<file path="config.mk">
export PLATFORM = ihp-sg13g2
export DESIGN_NAME = regfile_sb
export DESIGN_NICKNAME = d
export VERILOG_FILES = /design/src/rtl/regfile_sb.sv
export SDC_FILE = /design/constraint.sdc
export NUM_CORES = 2
export LEC_CHECK = 0
export ABC_AREA = 1
export BUFFER_PORTS_ARGS = -buffer_cell sg13g2_buf_2
export CORE_AREA = 18 18 424 427
export DETAILED_ROUTE_END_ITERATION = 8
export DIE_AREA = 0 0 442 445
export PLACE_DENSITY = 0.86
export RECOVER_POWER = 50
export SLEW_MARGIN = 20
export SYNTH_ARGS = -nofsm -noshare
export SYNTH_HDL_FRONTEND = slang
export SYNTH_SLANG_ARGS = --single-unit
</file>
<file path="constraint.sdc">
create_clock -name clk -period 2.9 [get_ports clk]
set_input_delay 0.435 -clock clk [delete_from_list [all_inputs] [get_ports clk]]
set_output_delay 0.435 -clock clk [all_outputs]
set_load 0.01 [all_outputs]
</file>
<file path="src/rtl/regfile_sb.sv">
// ============================================================================
// Module   : regfile_sb
// Brief    : Integer register file with write bypass, hardwired-zero r0 and a
//            per-register pending scoreboard with population count.
// Revision : 1.0
// ============================================================================
`default_nettype none

module regfile_sb #(
  parameter  int XLEN    = 32,
  parameter  int NREG    = 32,
  parameter  int NREAD   = 2,
  parameter  int DBG_REG = 2,
  localparam int AW      = $clog2(NREG)
) (
  input  logic                  clk,
  input  logic                  rstn,
  input  logic [NREAD*AW-1:0]   rd_addr,
  output logic [NREAD*XLEN-1:0] rd_data,
  output logic [NREAD-1:0]      rd_busy,
  input  logic                  wr_en,
  input  logic [AW-1:0]         wr_addr,
  input  logic [XLEN-1:0]       wr_data,
  input  logic                  iss_en,
  input  logic [AW-1:0]         iss_addr,
  input  logic                  flush,
  output logic [NREG-1:0]       busy_vec,
  output logic [AW:0]           npend,
  output logic [15:0]           dbg_led
);

  localparam logic [AW-1:0] DBG_IDX = AW'(DBG_REG);

  logic [XLEN-1:0] rf_q [NREG];
  logic [XLEN-1:0] rf_d [NREG];
  logic [NREG-1:0] pend_q, pend_d;
  logic [AW:0]     npend_q, npend_d;
  logic            wr_live, iss_live, cnt_inc, cnt_dec;

  assign wr_live  = wr_en && (wr_addr != '0);
  assign iss_live = iss_en && (iss_addr != '0);

  always_comb begin
    rf_d = rf_q;
    if (wr_live) begin
      rf_d[wr_addr] = wr_data;
    end
  end

  // Issue beats writeback on the same register: the new producer owns it.
  always_comb begin
    pend_d = '0;
    if (!flush) begin
      for (int r = 1; r < NREG; r++) begin
        if (iss_live && (iss_addr == AW'(r))) begin
          pend_d[r] = 1'b1;
        end else if (wr_live && (wr_addr == AW'(r))) begin
          pend_d[r] = 1'b0;
        end else begin
          pend_d[r] = pend_q[r];
        end
      end
    end
  end

  always_comb begin
    cnt_inc = iss_live && !pend_q[iss_addr];
    cnt_dec = wr_live && pend_q[wr_addr] && !(iss_live && (iss_addr == wr_addr));
    if (flush) begin
      npend_d = '0;
    end else begin
      npend_d = npend_q + {{AW{1'b0}}, cnt_inc} - {{AW{1'b0}}, cnt_dec};
    end
  end

  always_ff @(posedge clk or negedge rstn) begin
    if (!rstn) begin
      for (int r = 0; r < NREG; r++) begin
        rf_q[r] <= '0;
      end
      pend_q  <= '0;
      npend_q <= '0;
    end else begin
      for (int r = 0; r < NREG; r++) begin
        rf_q[r] <= rf_d[r];
      end
      pend_q  <= pend_d;
      npend_q <= npend_d;
    end
  end

  generate
    for (genvar i = 0; i < NREAD; i++) begin : g_rd
      logic [AW-1:0] addr;
      logic          wr_hit;
      assign addr   = rd_addr[i*AW +: AW];
      assign wr_hit = wr_en && (wr_addr == addr);
      assign rd_data[i*XLEN +: XLEN] = (addr == '0) ? '0 :
                                       wr_hit       ? wr_data : rf_q[addr];
      assign rd_busy[i] = (addr != '0) && pend_q[addr] && !wr_hit;
    end
  endgenerate

  generate
    if (XLEN >= 16) begin : g_dbg_full
      assign dbg_led = rf_q[DBG_IDX][15:0];
    end else begin : g_dbg_narrow
      assign dbg_led = {{(16-XLEN){1'b0}}, rf_q[DBG_IDX]};
    end
  endgenerate

  assign busy_vec = pend_q;
  assign npend    = npend_q;

endmodule

`default_nettype wire

</file>
==> out/metrics.csv <==
metric,value,unit
timing.slew.headroom,66.6,%
utilization,73.1,%
final_layout_size_suffix_gt1_share,7.13,%
detailedRoute.firstPassIterationCount,5,
synth_cells,7512,
finalClockSkew,0.00454,ns
post_drt_via_cell_ratio,7.89,
synth-simple-area-share,17.6,%
wl_per_cell,39.2,um
failed_checks,fanout limit,
timing.final.crit_share,99.3,%
synthesis.nets,7569,
critical_path_required,2.47,ns
io_buffers,175,
worstPathBufferInverterCount,6,
wirelength,329000,um
synth-seq-area-share,47.4,%
maxCapViolations,0,
chipWidth,442,um
finalSetupViolations,0,
synth-warning-count,1,
fmax,347,MHz
cells_traversed_along_the_worst_timing_path,buf_2 > inv_1 > buf_2 > buf_1 > buf_1 > o21ai_1 > a22oi_1 > nand2b_1 > nand4_1 > and2_1 > a221oi_1 > buf_2,
tapCellCount,0,
row_count,107,
top_level_ports,177,
clk-insertion-delay-late,0.41,ns
holdCritPathClass,in2reg,
run_status,finished with violations,
routabilityCongestion,0.611,
place.detailed.instances,8223,
cp_slowest_cell,a221oi_1,
worst_ep_arrival_time,2.44,ns
critical_path.max_fanout,8,
synth_common_cells,"o21ai_1, nand2_1, dfrbpq_1, a21oi_1, buf_1",
netlist.area_leader.share,47.4,%
core,0.164,sq mm
layout_min_cycle_time,2.88,ns
slew_viol_final,0,
grt_overflow,0,
top_delay_family_on_crit_path,buffers and inverters,
syn_area,0.106,sq mm
synth_compound_area_share,25.8,%
timing_hold_violations_final,0,
first_global_vias,59568,
synth-main-ff-cell,dfrbpq_1,
tritoncts.num_buffers,178,
cts_root_buffer,buf_16,
synthesis.area_per_instance,14.2,sq um
vias,66295,
syn2layout_area_growth,12.8,%
clk_pin_slew_worst_paths,0.02,ns
start_util,64.8,%
synth_most_common_cell,o21ai_1,
netlist.top_cell.by_area,dfrbpq_1,
critical_path_type,in2out,
detail-route-antenna-nets,0,
synth_mux_area_share,0.205,%
post-dp-hpwl,246000,um
path_common_cell,buf_2,
drt_iter0_markers,8547,
cellPowerDensity,355,mW/mm^2
first_pass_grt_wire_length,476000,um
final_nets,8460,
drv_fanout,1,
power,42.6,mW
worst_ir_drop_vdd,12200,uV
tightestPinTransition,0.838,ns
crit_path_max_incr_delay,0.30,ns
grt_antenna_before_repair,0,
total_leakage_power,3630,nW
floorplan.die_area,0.197,sq mm
timing.critical_path.from_type,primary input,
antenna_cells_inserted,0,
netlist_top_cells_area,"dfrbpq_1, o21ai_1, nand2_1",
grt_start_max_net_pins,17,
end_kind,output pin,
clock_path_buffers,4,
largest_family_of_logic_cells_by_synthesized_area,compound AO/OA/AOI/OAI gates,
gr_util_all_layers,20.9,%
die_h,445,um
tritoncts,built,
synthXorXnorAreaFrac,0.164,%
yosys_reg_bits,1029,
drc_violations_left,0,
cts_max_level,5,
layoutNonFillerInstCount,8403,
number_of_distinct_library_cells_after_synthesis,39,
cts_num_sinks,1029,
n_fill_cell,6963,
==> worst reg2reg max path: cells and delay by family (launching register included) <==
| kind | cells | stage delay (ns) |
|---|---|---|
| flops | 1 | 0.23 |
| simple gates | 16 | 1.22 |
| buf+inv | 1 | 0.13 |
==> sequential cells by signal (all words and copies together), names as in the netlist <==
name	cells
busy_vec	31
dbg_led	16
npend	6
rf_q	976
==> cells by family (layout without fill, tap and decap cells) <==
| group | count (synthesis) | after routing |
|---|---|---|
| flops | 1029 | 1029 |
| buf+inv | 1286 | 2177 |
| other cells | 1 | 1 |
| simple gates | 2339 | 2339 |
| mux | 12 | 12 |
| xor+xnor | 12 | 12 |
| compound gates | 2833 | 2833 |
==> cells in the final DEF (no fill, tap or decap), drive strengths merged, types with 25 or more instances in the layout <==
master,Yosys,layout
nand2,1398,1398
nor3,63,63
a21oi,751,751
dfrbpq,1029,1029
nand3,428,428
nor2b,36,36
a22oi,132,132
buf,821,1712
o21ai,1672,1672
nor2,203,203
and2,26,26
nand2b,129,129
nand4,25,25
inv,465,465
a21o,29,29
a221oi,249,249
==> path summary, 6_finish.rpt <==
path | start | endpoint | slack (ns) | depth (start not counted)
setup reg to reg | busy_vec[11]$_DFFE_PN0P_ | npend[5]$_DFF_PN0_ | 1.22 | 17
hold reg to reg | rf_q[463]$_DFFE_PN0P_ | rf_q[463]$_DFFE_PN0P_ | 0.29 | 2
min in group asynchronous | rstn | busy_vec[2]$_DFFE_PN0P_ | 0.46 | 2
setup / recovery | rd_addr[0] | rd_data[30] | 0.02 | 12
hold / removal | flush | busy_vec[19]$_DFFE_PN0P_ | 0.21 | 2
max in group asynchronous | rstn | rf_q[462]$_DFFE_PN0P_ | 1.17 | 6
==> report_power, final <==
part	switching, mW	total, mW	internal, mW
Combinational	3.20	4.97	1.77
Clock	4.58	13.6	9.01
Sequential	1.47	24.0	22.6
Total	9.25	42.6	33.3
==> area by class of cell <==
type	count	area [sq um]	share of cell area [%]
multi-input combinational	5196	46600	38.8
inverter	465	2620	2.18
clock buffer	180	8140	6.79
timing repair buffer	1532	12200	10.2
sequential	1029	50400	42.0
tie	1	7.26	0.00605
==> per-layer routing <==
| metal | vias up | wire length, um | GRT usage, % |
|---|---|---|---|
| Metal4 | 512 | 56000 | 5.06 |
| Metal3 | 7198 | 145000 | 33.2 |
| Metal5 | - | 5400 | 0.575 |
| Metal2 | 30210 | 124000 | 46.6 |
| Metal1 | 28375 | - | - |
==> timing repair <==
| item | in CTS | in global routing |
|---|---|---|
| gates resized for setup | 1 | 30 |
| setup endpoints to repair | 1 | 27 |
| hold buffers | 0 | 0 |
| pin swaps | 0 | 1 |
| setup buffers | 0 | 0 |
==> through the flow <==
step                setup WS [ns]  cell area [sq um]  hold WS (ns)  TNS [ns]
global placement           0.0662             112000         0.278         0
detailed placement        0.00387             112000         0.281         0
finish                     0.0217             120000         0.209         0
CTS                        0.0194             120000         0.136         0
floorplan                   0.860             106000         0.268         0
global route              -0.0230             120000         0.140   -0.0230
No activity file was read; power rests on OpenSTA's default activity.
